## config.mk

```make
export PLATFORM = asap7
export DESIGN_NAME = execute_multdiv
export DESIGN_NICKNAME = d
export VERILOG_FILES = /design/src/rtl/execute_multdiv.sv
export SDC_FILE = /design/constraint.sdc
export NUM_CORES = 1
export LEC_CHECK = 0
export BUFFER_PORTS_ARGS = -buffer_cell BUFx2_ASAP7_75t_R
export CORE_MARGIN = 1
export CORE_UTILIZATION = 45
export CORNER = TC
export CTS_CLUSTER_DIAMETER = 10
export DETAILED_ROUTE_END_ITERATION = 12
export PLACE_DENSITY_LB_ADDON = 0.12
export SETUP_SLACK_MARGIN = 15.0
export SYNTH_ARGS = -nofsm -noshare
export SYNTH_HDL_FRONTEND = slang
export SYNTH_SLANG_ARGS = --single-unit
```

## constraint.sdc

```tcl
# times in ps, capacitances in fF
create_clock -name clock -period 1630 [get_ports clock]
set_input_delay 244.5 -clock clock [delete_from_list [all_inputs] [get_ports clock]]
set_output_delay 244.5 -clock clock [all_outputs]
set_load 2 [all_outputs]
```

## src/rtl/execute_multdiv.sv

```systemverilog
// Multi-cycle signed multiply (radix-2 Booth) / divide (restoring) unit for the execute stage.
// Stalls the front of the pipeline for 33 cycles and pulses result_ready for one cycle in DONE.
module execute_multdiv #(
    parameter int ITER = 32
) (
    input  logic        clock,
    input  logic        reset,
    input  logic [31:0] IR_Execute,
    input  logic [31:0] operandA,
    input  logic [31:0] operandB,
    output logic        stall,
    output logic [31:0] result,
    output logic        result_ready,
    output logic        exception,
    output logic [31:0] rstatus_value
);

    typedef enum logic [1:0] {S_IDLE, S_MUL, S_DIV, S_DONE} state_t;

    state_t      state_q, state_d;
    logic [5:0]  count_q, count_d;
    logic [32:0] hi_q, hi_d;
    logic [31:0] lo_q, lo_d;
    logic        qm1_q, qm1_d;
    logic [31:0] a_q, a_d;
    logic [31:0] b_q, b_d;
    logic [31:0] result_q, result_d;
    logic        exc_q, exc_d;
    logic        div_op_q, div_op_d;

    logic        is_mul, is_div, start, last_iter;
    logic [31:0] mag_in_a, mag_b, quot_fixed;
    logic [32:0] m_ext, booth_sum, rem_shift, diff;
    logic [63:0] product;
    logic [31:0] div_lo_n;
    logic        unused_ir;

    assign is_mul    = (IR_Execute[31:27] == 5'b00000) && (IR_Execute[6:2] == 5'b00110);
    assign is_div    = (IR_Execute[31:27] == 5'b00000) && (IR_Execute[6:2] == 5'b00111);
    assign start     = (state_q == S_IDLE) && (is_mul || is_div);
    assign last_iter = (count_q == 6'(ITER - 1));
    assign unused_ir = ^{IR_Execute[26:7], IR_Execute[1:0]};

    assign mag_in_a = operandA[31] ? -operandA : operandA;
    assign mag_b    = b_q[31] ? -b_q : b_q;

    // Booth step: accumulator carries a 33rd bit so subtracting -2^31 cannot overflow.
    assign m_ext = {a_q[31], a_q};
    always_comb begin
        booth_sum = hi_q;
        case ({lo_q[0], qm1_q})
            2'b01:   booth_sum = hi_q + m_ext;
            2'b10:   booth_sum = hi_q - m_ext;
            default: booth_sum = hi_q;
        endcase
    end
    assign product = {booth_sum, lo_q[31:1]};

    // Restoring step: remainder lives in hi_q, dividend shifts out of / quotient into lo_q.
    assign rem_shift  = {hi_q[31:0], lo_q[31]};
    assign diff       = rem_shift - {1'b0, mag_b};
    assign div_lo_n   = {lo_q[30:0], ~diff[32]};
    assign quot_fixed = (a_q[31] ^ b_q[31]) ? -div_lo_n : div_lo_n;

    always_comb begin
        state_d  = state_q;
        count_d  = count_q;
        hi_d     = hi_q;
        lo_d     = lo_q;
        qm1_d    = qm1_q;
        a_d      = a_q;
        b_d      = b_q;
        result_d = result_q;
        exc_d    = exc_q;
        div_op_d = div_op_q;
        case (state_q)
            S_IDLE: begin
                if (start) begin
                    a_d      = operandA;
                    b_d      = operandB;
                    count_d  = 6'd0;
                    hi_d     = 33'd0;
                    qm1_d    = 1'b0;
                    lo_d     = is_div ? mag_in_a : operandB;
                    div_op_d = is_div;
                    state_d  = is_div ? S_DIV : S_MUL;
                end
            end
            S_MUL: begin
                hi_d    = {booth_sum[32], booth_sum[32:1]};
                lo_d    = {booth_sum[0], lo_q[31:1]};
                qm1_d   = lo_q[0];
                count_d = count_q + 6'd1;
                if (last_iter) begin
                    state_d  = S_DONE;
                    result_d = product[31:0];
                    exc_d    = (product[63:32] != {32{product[31]}});
                end
            end
            S_DIV: begin
                hi_d    = diff[32] ? rem_shift : diff;
                lo_d    = div_lo_n;
                count_d = count_q + 6'd1;
                if (last_iter) begin
                    state_d = S_DONE;
                    if (b_q == 32'd0) begin
                        result_d = 32'd0;
                        exc_d    = 1'b1;
                    end else begin
                        result_d = quot_fixed;
                        exc_d    = (a_q == 32'h8000_0000) && (b_q == 32'hFFFF_FFFF);
                    end
                end
            end
            S_DONE: begin
                // Never restart from DONE; the instruction still in X has already issued.
                state_d = S_IDLE;
            end
            default: state_d = S_IDLE;
        endcase
    end

    always_ff @(posedge clock) begin
        if (reset) begin
            state_q  <= S_IDLE;
            count_q  <= 6'd0;
            hi_q     <= 33'd0;
            lo_q     <= 32'd0;
            qm1_q    <= 1'b0;
            a_q      <= 32'd0;
            b_q      <= 32'd0;
            result_q <= 32'd0;
            exc_q    <= 1'b0;
            div_op_q <= 1'b0;
        end else begin
            state_q  <= state_d;
            count_q  <= count_d;
            hi_q     <= hi_d;
            lo_q     <= lo_d;
            qm1_q    <= qm1_d;
            a_q      <= a_d;
            b_q      <= b_d;
            result_q <= result_d;
            exc_q    <= exc_d;
            div_op_q <= div_op_d;
        end
    end

    assign stall         = start || (state_q == S_MUL) || (state_q == S_DIV);
    assign result_ready  = (state_q == S_DONE);
    assign result        = result_q;
    assign exception     = result_ready && exc_q;
    assign rstatus_value = exception ? (div_op_q ? 32'd5 : 32'd4) : 32'd0;

endmodule

```

Word-level counts from Yosys, hierarchy flattened
Index checks and enable logic that the tools add are counted.
Widths: inputs -> output; s select.
- register bits: 172
- latch bits: 0
- memory bits (writable): 0
- memory bits (read-only): 0
- input port bits: 98
- logic and storage cells: 84
- memories kept: 0
- $add $sub $neg: 7
- $mul: 0
- div/mod/pow operators: 0
- $lt $le $gt $ge: 0
- equal/unequal tests: 15
- shift-type cells: 0
- mux-type cells: 28
- bitwise operators: 2
- reductions and logical operators: 22
- operators by type and width (operator ; number):
    $mux 32 ; 8
    $pmux 33 s3 ; 1
    $neg 32->32 ; 3
    $pmux 32 s3 ; 1
    $mux 33 ; 2
    $pmux 33 s2 ; 1
    $eq 32x32->1 const B ; 2
    $pmux 32 s2 ; 1
    $add 33x33->33 ; 1
    $sub 33x32->33 ; 1
    $sub 33x33->33 ; 1
    $logic_not 32->1 ; 1
    $ne 32x32->1 ; 1
    $pmux 6 s2 ; 1
    $eq 5x3->1 const B ; 2
    $reduce_and 2->1 ; 5
    $add 6x1->6 const B ; 1
    $eq 2x2->1 const B ; 3
    $eq 6x5->1 const B ; 1
    $mux 2 ; 3
    $mux 6 ; 1
    $ne 2x2->1 const B ; 3
    $pmux 2 s3 ; 1
    $reduce_bool 2->1 ; 3
    other kinds (14) ; 26

Depth between registers and ports, before layout
Gate-level depths: netlist (run 1).
- depth in word-level cells: 9
- depth in mapped cells: 22

Worst setup path after synthesis (run 1)
Ideal clock, no wire load.
- path kind: input to register
- start point: input port operandA[4]
- end point: register lo_q[30]
- arrival: 764.4 ps
- required time: 1609.6 ps
- slack: 845.1 ps
- cell stages on the path: 14
- path through: OR5x1 > OR5x1 > OR5x1 > OR3x1 > OR4x1 > OR3x1 > OR4x1 > OR3x1 > OR3x1 > AND2x2 > XNOR2x2 > AO21x1 > OA211x2 > AOI211x1
- longest elaborated chain between the ends: 5
- RTL lines (element ; line ; RTL):
    start, declared ; 9 ; input logic [31:0] operandA,
    $neg 32->32 ; 44 ; assign mag_in_a = operandA[31] ? -operandA : operandA;
    $mux 32 ; 44 ;
    $mux 32 ; 84 ; lo_d = is_div ? mag_in_a : operandB;
    $mux 32 ; 78 ; if (start) begin
    $pmux 32 s3 ; 76 ; case (state_q)
    end signal, assigned ; 139 ; lo_q <= lo_d;
    end, declared ; 23 ; logic [31:0] lo_q, lo_d;
Every way passes these cells. The select of a mux whose other input is x is not followed.
A chain may end at the register's enable or synchronous reset.

Worst setup path after layout (run 1)
- start point: input port IR_Execute[3]
- end point: output port stall
- longest elaborated chain between the ends: 6
- elaborated cells on any way between the ends: 8
- classes of those cells: eq/ne: 2; reduce/logical: 6
- RTL lines (element ; line ; RTL):
    start, declared ; 8 ; input logic [31:0] IR_Execute,
    $eq 5x3->1 (on tied branches) ; 38, 39 ;
    $logic_and 1x1->1 (on tied branches) ; 38, 39 ;
    $logic_or 1x1->1 (*) ; 40 ; assign start = (state_q == S_IDLE) && (is_mul || is_div);
    $logic_and 1x1->1 (*) ; 40 ;
    $logic_or 1x1->1 (*) (2 in series) ; 149 ; assign stall = start || (state_q == S_MUL) || (state_q == S_DIV);
    end, declared ; 11 ; output logic stall,
Mark *: on every way between the ends. The rest lies on a longest branch, timed or not.

==> results of run 1 <==
## synth_stat cells (all sizes together), types with 101 or more instances
library cell / count / share of area
BUF: 260 / 0.062
AO21: 212 / 0.060
OA211: 178 / 0.067
INV: 173 / 0.024
DFFHQN: 172 / 0.16
XNOR2: 172 / 0.090
NAND2: 147 / 0.042
AND2: 138 / 0.039
OA21: 125 / 0.041
OR3: 120 / 0.034
AND3: 111 / 0.031
NOR2: 101 / 0.029
## per-stage QoR
| step | setup slack [ps] | hold slack, ps | util | std cells |
|---|---|---|---|---|
| after floorplan | 845 | 56.4 | - | 2678 |
| after global placement | 786 | 59.2 | 0.455 | 2794 |
| after detailed placement | 781 | 59.3 | 0.455 | 2794 |
| after CTS | 819 | 59.2 | 0.469 | 2826 |
| after global routing | 799 | 60.8 | 0.469 | 2826 |
| final | 810 | 58.7 | 0.469 | 2826 |
## area by class of cell
| class | instances | area [µm²] | area share |
|---|---|---|---|
| Clock buffer | 19 | 5.95 | 0.0187 |
| Tap cell | 241 | 7.03 | 0.0221 |
| Timing Repair Buffer | 135 | 10.2 | 0.0322 |
| Tie cell | 30 | 1.31 | 0.00412 |
| Sequential cell | 172 | 50.2 | 0.158 |
| Inverter | 173 | 7.61 | 0.0239 |
| Clock inverter | 13 | 3.40 | 0.0107 |
| Multi-Input combinational cell | 2043 | 233 | 0.731 |
## metal layers
| layer | up-vias | share of wire | track usage |
|---|---|---|---|
| M6 | 0 | 0.00032 | 0 |
| M1 | 9447 | - | - |
| M4 | 183 | 0.098 | 0.0325 |
| M5 | 4 | 0.020 | 0.0210 |
| M2 | 14700 | 0.38 | 0.318 |
| M3 | 1784 | 0.50 | 0.281 |
| M7 | - | 0 | 0 |
## flip-flops by register name, indices dropped and copies added (netlist names)
name	cells
a_q	32
b_q	32
count_q	6
div_op_q	1
exc_q	1
hi_q	33
lo_q	32
qm1_q	1
result	32
state_q	2
## cells by family (layout without fill, tap and decap cells)
family                     count (synthesis)  after routing
AOI/OAI and AO/OA                        861            861
xor gates and xnor gates                 219            219
adders and majority gates                 36             36
buffers and inverters                    433            340
DFF                                      172            172
other                                      1             30
and+or+nand+nor                          927            927
## power by group through the flow
stage	Sequential, mW	Clock (mW)	Combinational, mW
after detailed placement	0.131	0	0.0686
after global placement	0.131	0	0.0683
after global routing	0.126	0.160	0.0718
after floorplan	0.130	0	0.0584
after CTS	0.127	0.157	0.0687
final	0.126	0.156	0.0693
## worst max-delay path by stage
stage / from / endpoint / slack [ps] / cells past startpoint
2_1_floorplan: operandA[4] / lo_q[30]$_SDFFE_PP0P_ / 845 / 14
3_3_place_gp: operandA[4] / lo_q[30]$_SDFFE_PP0P_ / 786 / 15
3_5_place_dp: operandA[4] / lo_q[30]$_SDFFE_PP0P_ / 781 / 15
4_1_cts: IR_Execute[3] / stall / 819 / 10
5_1_grt: IR_Execute[3] / stall / 799 / 10
6_report: IR_Execute[3] / stall / 810 / 10
## placed cells by master (no fill, tap or decap), types with 16 or more instances in the layout
| cell | instances |
|---|---|
| OR4x1 | 58 |
| AND2x2 | 138 |
| NAND2x1 | 147 |
| XOR2x2 | 47 |
| OR3x1 | 119 |
| AOI22x1 | 16 |
| OAI21x1 | 52 |
| AND3x1 | 111 |
| OR5x1 | 25 |
| OA22x2 | 17 |
| OA21x2 | 125 |
| AO32x1 | 22 |
| TIELOx1 | 30 |
| AO21x1 | 212 |
| OR2x2 | 82 |
| NAND3x1 | 18 |
| AOI21x1 | 48 |
| AO221x1 | 57 |
| BUFx16f | 16 |
| INVx1 | 171 |
| AOI211x1 | 36 |
| AO31x2 | 26 |
| AND4x1 | 87 |
| MAJx2 | 32 |
| BUFx2 | 112 |
| XNOR2x2 | 162 |
| BUFx3 | 22 |
| DFFHQNx1 | 171 |
| OAI22x1 | 19 |
| AND5x1 | 23 |
| NOR2x1 | 101 |
| OA211x2 | 178 |
## worst max-delay path, stage by stage
cell and delay (ps):
BUFx2 14, INVx1 7, OR4x1 36, OR3x1 35, NOR2x1 45, AND3x1 33
BUFx3 61, NOR2x1 38, INVx2 18, BUFx2 24
==> flow_metrics.tcl, run 1 <==
set metrics [dict create \
    drc_errors 0 \
    rrSetupSlack_ps 847 \
    cts-root-buf "BUFx8" \
    coreArea_um2 679 \
    grt_overflow 0 \
    ys_types 46 \
    sw_frac_of_total 0.307 \
    hold_viol_final 0 \
    worstPathRequired_ps 1386 \
    wire_per_inst_um 3.28 \
    first_pass_iters 6 \
    ant_nets 0 \
    clock_path_buffers 2 \
    die_w_um 28.2 \
    initial_core_util 0.456 \
    synth_comb_area_leader "compound AO/OA/AOI/OAI gates" \
    hold_buffers 0 \
    port-buffer-count 112 \
    m2_length_um 3550 \
    critical_path_arrival_ps 576 \
    die_area_um2 797 \
    fin_area_um2 318 \
    worst-setup-path-type "input port to output port" \
    drt-initial-drc-count 607 \
    worstHoldPathType "register to register" \
    hold_depth 1 \
    grt_max_degree 110 \
    syn-cell-area_um2 310 \
    grt_pass1_vias 22300 \
    p_seq_frac 0.359 \
    hp-start "result[11]$_SDFFE_PP0P_" \
    async_flop_share 0 \
    synthSimpleGateAreaFrac 0.282 \
    cts_resized 0 \
    yosys_warnings 1 \
    fin_crit_sh 0.503 \
    cts_max_level 4 \
    via_count 26100 \
    dpl_cell_area_um2 309 \
    syn_inst 2649 \
    areaGrowthSynthToFinish_pct 2.78 \
    setup_viol 0 \
    dp_hpwl_um 6840 \
    dr_wl_m4_um 908 \
    synth-compound-area-share 0.339 \
    power_density_nw_per_um2 1110 \
    syn_area_per_cell_um2 0.117 \
    crit_path_start_kind "input port" \
    ys_ff_latch 172 \
    ios 165 \
    slew_violations 0 \
    groute.usage.overall 0.135 \
    n_antenna_cell 0 \
    p_sw_mw 0.108 \
    period_minus_slack_ps 820 \
    reg2reg_depth 15 \
    fin_total_pwr_mw 0.352 \
    r2r_start "b_q[0]$_SDFFE_PP0P_" \
    status "finished clean" \
    ir_drop_mv 0.842 \
    cts.sinks 172 \
    cts_inserted_buffers 17 \
    r2r_end "result[5]$_SDFFE_PP0P_" \
    relSlewSlack 0.280 \
    tightestPinTransition_ps 230 \
    min_to "result[11]$_SDFFE_PP0P_" \
    rows 96 \
    synth_xor_area_frac 0.114 \
    cap_violations 0 \
    post-cts-setup-buffer-count 0 \
    p_leak_nw 356 \
    fmax_ghz 1.22 \
    drive_gt1_frac 0.393 \
    synth-adder-area-share 0.0162 \
    gp_congestion 0.613 \
    p_int_mw 0.243 \
    ys_seq_area_frac 0.162 \
    power_frac_clock 0.444 \
    tritoncts "done" \
    synthFlopType "DFFHQNx1" \
    chipHeight_um 28.2 \
    wl_m3_um 4620 \
    path_max_fanout 38 \
    final.setup.tns_ps 0 \
    wl_um 9270 \
    insertion_delay_ps 88 \
    nNetsFinal 2674 \
    skew_ps 9.54 \
    n_fill_cell 3599 \
    pwr-share-comb 0.197 \
    grt_first_pass_wirelength_um 13400 \
    vias_per_cell 9.24 \
    worst_setup_path_end_kind "output port" \
    clk_pin_slew_worst_paths_ps 16 \
    grt_setup_unrepaired "false" \
]
(Power assumes the default switching activity.)
==> inputs of run 2 (changes only) <==
Clock period 1630 ps to 682 ps, I/O delays scaled along.
==> flow_metrics.tcl, run 2 (synthesized netlist as in run 1, its figures left out) <==
set metrics [dict create \
    status "finished clean" \
    groute.usage.overall 0.137 \
    hold_viol_final 0 \
    clk_pin_slew_worst_paths_ps 14 \
    r2r_start "b_q[0]$_SDFFE_PP0P_" \
    largest_register "hi_q" \
    grt_setup_unrepaired "true" \
    r2r_end "hi_q[3]$_SDFFE_PP0P_" \
    reg2reg_depth 16 \
    dp_hpwl_um 7200 \
    grt_max_degree 75 \
    n_fill_cell 3703 \
    gp_congestion 0.605 \
    power_density_nw_per_um2 2600 \
    wl_um 9390 \
    slew_violations 0 \
    die_area_um2 797 \
    fin_util 0.483 \
    coreArea_um2 679 \
    pwr-share-comb 0.201 \
    wire_per_inst_um 3.21 \
    insertion_delay_ps 86 \
    critical_path_arrival_ps 731 \
    p_leak_nw 379 \
    skew_ps 9.19 \
    final.setup.tns_ps 0 \
    worstHoldPathType "input port to register" \
    drc_errors 0 \
    regArea_um2 50.2 \
    clock_path_buffers 2 \
    drt-initial-drc-count 833 \
    ant_nets 0 \
    p_sw_mw 0.247 \
    cts_inserted_buffers 17 \
    port-buffer-count 112 \
    fmax_ghz 1.52 \
    p_int_mw 0.606 \
    drive_gt1_frac 0.416 \
    path_max_fanout 22 \
    first_pass_iters 6 \
    worst-setup-path-type "register to register" \
    cts.sinks 172 \
    rows 96 \
    dp_cells 2889 \
    p_seq_frac 0.354 \
    die_w_um 28.2 \
    final_common_cell "AO21x1" \
    initial_core_util 0.456 \
    worstPathRequired_ps 757 \
    worst_setup_path_end_kind "register" \
    via_count 26800 \
    cts-root-buf "BUFx8" \
    relSlewSlack 0.236 \
    vias_per_cell 9.17 \
    setup_viol 0 \
    chipHeight_um 28.2 \
    ir_drop_mv 2.01 \
    period_minus_slack_ps 656 \
    hp-start "operandB[9]" \
    ios 165 \
    tightestPinTransition_ps 244 \
    rrSetupSlack_ps 26 \
    min_to "b_q[9]$_SDFFE_PP0P_" \
    grt_pass1_vias 23000 \
    hold_depth 2 \
    cts_max_level 4 \
    power_frac_clock 0.445 \
    crit_path_start_kind "register" \
    cap_violations 0 \
    layout_common_cells "AO21x1 (212), OA211x2 (178), INVx1 (171), DFFHQNx1 (171), XNOR2x2 (162)" \
    sw_frac_of_total 0.289 \
    multi_input_area_um2 233 \
    nNetsFinal 2771 \
    areaGrowthSynthToFinish_pct 5.78 \
    fin_ws_ps 26.2 \
    final_cells 2923 \
    tritoncts "done" \
    grt_first_pass_wirelength_um 13600 \
    fin_crit_sh 0.962 \
    dp_slack_ps 8.33 \
    grt_overflow 0 \
    n_antenna_cell 0 \
    largest_register_ffs 33 \
]
## run 2: changes by cell type in the layout (fill, tap and decap cells not counted), sizes merged
cell / change
BUF: +99
CKINVDC: -2
## run 2: power by group through the flow
stage	sequential [mW]	clock, mW	combinational (mW)
after floorplan	0.311	0	0.139
after global placement	0.312	0	0.168
after detailed placement	0.312	0	0.169
after CTS	0.303	0.380	0.169
after global routing	0.302	0.390	0.177
final	0.302	0.380	0.171
## run 2: per-layer routing
| layer | up-vias | routed length (µm) | track usage |
|---|---|---|---|
| M7 | - | 0 | 0 |
| M6 | 0 | 0 | 0 |
| M5 | 0 | 225 | 0.0267 |
| M4 | 165 | 878 | 0.0283 |
| M3 | 1815 | 4630 | 0.281 |
| M2 | 15200 | 3650 | 0.327 |
| M1 | 9639 | - | - |
## run 2: stage by stage
step           power (mW)  hold slack (ps)  instance area (µm²)
5_1_grt             0.870             46.4                  328
3_5_place_dp        0.481             59.7                  318
2_1_floorplan       0.450             56.4                  311
3_3_place_gp        0.480             59.4                  318
6_report            0.853             51.9                  328
4_1_cts             0.852             46.5                  327
## run 2: cell type report
type | count | area share
multi-input cells | 2043 | 0.710
flip-flops and latches | 172 | 0.153
repair buffers | 232 | 0.0595
inverters | 173 | 0.0232
well taps | 241 | 0.0215
clock buffers | 21 | 0.0206
clock inverters | 11 | 0.00783
tie cells | 30 | 0.00401
## run 2: critical path, stage by stage (launching register included)
cell	delay (ps)
DFFHQNx1	57
AND5x1	47
AND5x2	59
BUFx3	34
AO31x2	23
XOR2x2	29
XNOR2x2	44
OR4x1	45
OA211x2	39
OR3x1	33
OAI21x1	16
OR3x2	38
BUFx6f	29
AO21x1	29
XNOR2x2	35
AO221x1	30
OA211x2	37
## run 2: worst max-delay path by stage
stage               cells after the start                  from                       to
floorplan                              21  b_q[31]$_SDFFE_PP0P_  result[22]$_SDFFE_PP0P_
detailed placement                     15           operandA[4]    lo_q[30]$_SDFFE_PP0P_
global route                           16  b_q[12]$_SDFFE_PP0P_     hi_q[3]$_SDFFE_PP0P_
finish                                 16   b_q[0]$_SDFFE_PP0P_     hi_q[3]$_SDFFE_PP0P_
global placement                       15           operandA[4]    lo_q[30]$_SDFFE_PP0P_
CTS                                    16  b_q[13]$_SDFFE_PP0P_     hi_q[3]$_SDFFE_PP0P_
## run 2: repair_timing
item | CTS | global route
endpoints found under the setup margin | 0 | 19
setup buffers | 0 | 2
hold buffers | 0 | 0
gates resized for setup | 0 | 8
==> inputs of run 3 (changes only) <==
Settings changed: CORE_MARGIN 1 to default, CORE_UTILIZATION 45 to 57.
==> flow_metrics.tcl, run 3 (synthesized netlist as in run 1, its figures left out) <==
set metrics [dict create \
    hold_viol_final 0 \
    wire_per_inst_um 3.09 \
    clock_path_buffers 2 \
    rows 86 \
    ir_drop_mv 1.99 \
    wl_m3_um 4330 \
    chipHeight_um 25.3 \
    regArea_um2 50.2 \
    n_antenna_cell 0 \
    groute.usage.overall 0.160 \
    largest_register "hi_q" \
    fin_crit_sh 0.978 \
    drc_errors 0 \
    multi_input_area_um2 233 \
    hold_buffers 0 \
    initial_core_util 0.573 \
    cap_violations 0 \
    tritoncts "done" \
    largest_register_ffs 33 \
    layout_common_cells "AO21x1 (212), OA211x2 (178), INVx1 (171), DFFHQNx1 (171), XNOR2x2 (162)" \
    die_area_um2 640 \
    final_common_cell "AO21x1" \
    skew_ps 9.74 \
    critical_path_arrival_ps 734 \
    m2_length_um 3070 \
    clk_pin_slew_worst_paths_ps 14 \
    fin_area_um2 323 \
    fin_total_pwr_mw 0.827 \
    dr_wl_m4_um 1090 \
    path_max_fanout 59 \
    status "finished clean" \
    worstHoldPathType "input port to register" \
    insertion_delay_ps 85 \
    highest_layer "M6" \
    crit_path_start_kind "register" \
    nNetsFinal 2767 \
    dp_cells 2806 \
    tightestPinTransition_ps 243 \
    areaGrowthSynthToFinish_pct 4.32 \
    die_w_um 25.3 \
    worst_setup_path_end_kind "register" \
    cp_slowest_cell "DFFHQNx2" \
    drt-initial-drc-count 765 \
    gp_congestion 0.625 \
    slew_violations 0 \
    dp_hpwl_um 6730 \
    final.setup.tns_ps 0 \
    coreArea_um2 540 \
    cts.sinks 172 \
    period_minus_slack_ps 667 \
    power_density_nw_per_um2 2560 \
    dpl_cell_area_um2 314 \
    grt_first_pass_wirelength_um 12900 \
    vias_per_cell 9.34 \
    setup_viol 0 \
    grt_setup_unrepaired "true" \
    relSlewSlack 0.239 \
    cts-root-buf "BUFx8" \
    ant_nets 0 \
    critPathMaxStageDelay_ps 61 \
    cpLargestDelayFamily "compound AO/OA/AOI/OAI gates" \
    fmax_ghz 1.50 \
    cp_num_buf_inv 4 \
    fin_util 0.598 \
    n_fill_cell 2971 \
    drive_gt1_frac 0.415 \
    ios 165 \
    cts_max_level 4 \
    grt_pass1_vias 23100 \
    wl_um 8800 \
    first_pass_iters 4 \
    path_common_cell "OA21x2" \
    p_leak_nw 376 \
    cts_inserted_buffers 17 \
    grt_max_degree 93 \
    path_cells "BUFx10 -> INVx1 -> OR3x1 -> AND4x1 -> AND4x1 -> OR4x1 -> OA211x2 -> OA21x2 -> OA21x2 -> BUFx3 -> OA21x2 -> OA211x2 -> OA31x2 -> BUFx3 -> OR5x1 -> NAND2x1 -> OA21x2" \
    via_count 26600 \
    final_cells 2850 \
    grt_overflow 0 \
    port-buffer-count 112 \
    worstPathRequired_ps 749 \
    worst-setup-path-type "register to register" \
]
run 3: cell count changes in the layout (fill, tap and decap cells not counted), moves of 2 or more:
cell / before / now
BUFx6f: 12 / 7
CKINVDCx6p67: 4 / 0
INVx3: 2 / 6
CKINVDCx5p33: 2 / 0
INVx5: 1 / 3
run 3: what timing repair did:
item	CTS	global route
setup endpoints to repair	2	27
gates resized for setup	2	5
pin swaps	0	8
hold endpoints to repair	0	0
setup buffers	0	12
run 3: where the power goes:
part / internal, mW / switching, mW
Clock: 0.213 / 0.141
Combinational: 0.0810 / 0.0889
Sequential: 0.302 / 0.00151
Total: 0.595 / 0.232
run 3: layer usage:
metal / vias up / GRT usage
M7: - / 0
M1: 9631 / -
M5: 2 / 0.0437
M2: 14600 / 0.360
M3: 2142 / 0.329
M4: 228 / 0.0431
M6: 0 / 0
run 3: worst paths after layout:
check,to,slack [ps],startpoint,cells after the start
setup / recovery,result[18]$_SDFFE_PP0P_,15,b_q[31]$_SDFFE_PP0P_,17
hold / removal,b_q[1]$_SDFFE_PP0P_,51,operandB[1],2
setup reg to reg,result[18]$_SDFFE_PP0P_,15,b_q[31]$_SDFFE_PP0P_,17
hold reg to reg,result[11]$_SDFFE_PP0P_,60,result[11]$_SDFFE_PP0P_,1
run 3: layout make-up:
cell class                 count  share of cell area
timing repair buffer         228              0.0583
tap                          172              0.0155
sequential                   172               0.155
multi-input combinational   2043               0.720
clock inverter                10             0.00280
clock buffer                  22              0.0204
inverter                     173              0.0236
tie                           30             0.00406
run 3: through the flow:
stage / setup WS [ps] / hold slack (ps)
global route: 13.1 / 46.1
floorplan: 15.2 / 56.4
global placement: 3.94 / 59.3
detailed placement: 1.97 / 59.0
CTS: 17.5 / 46.6
finish: 14.9 / 51.1
run 3: worst reg2reg max path: stages, from the launching register on:
cell and delay [ps]:
DFFHQNx2 61, BUFx10 37, INVx1 75, OR3x1 40
AND4x1 17, AND4x1 29, OR4x1 42, OA211x2 36
OA21x2 23, OA21x2 31, BUFx3 29, OA21x2 33
OA211x2 39, OA31x2 42, BUFx3 31, OR5x1 48
NAND2x1 15, OA21x2 22
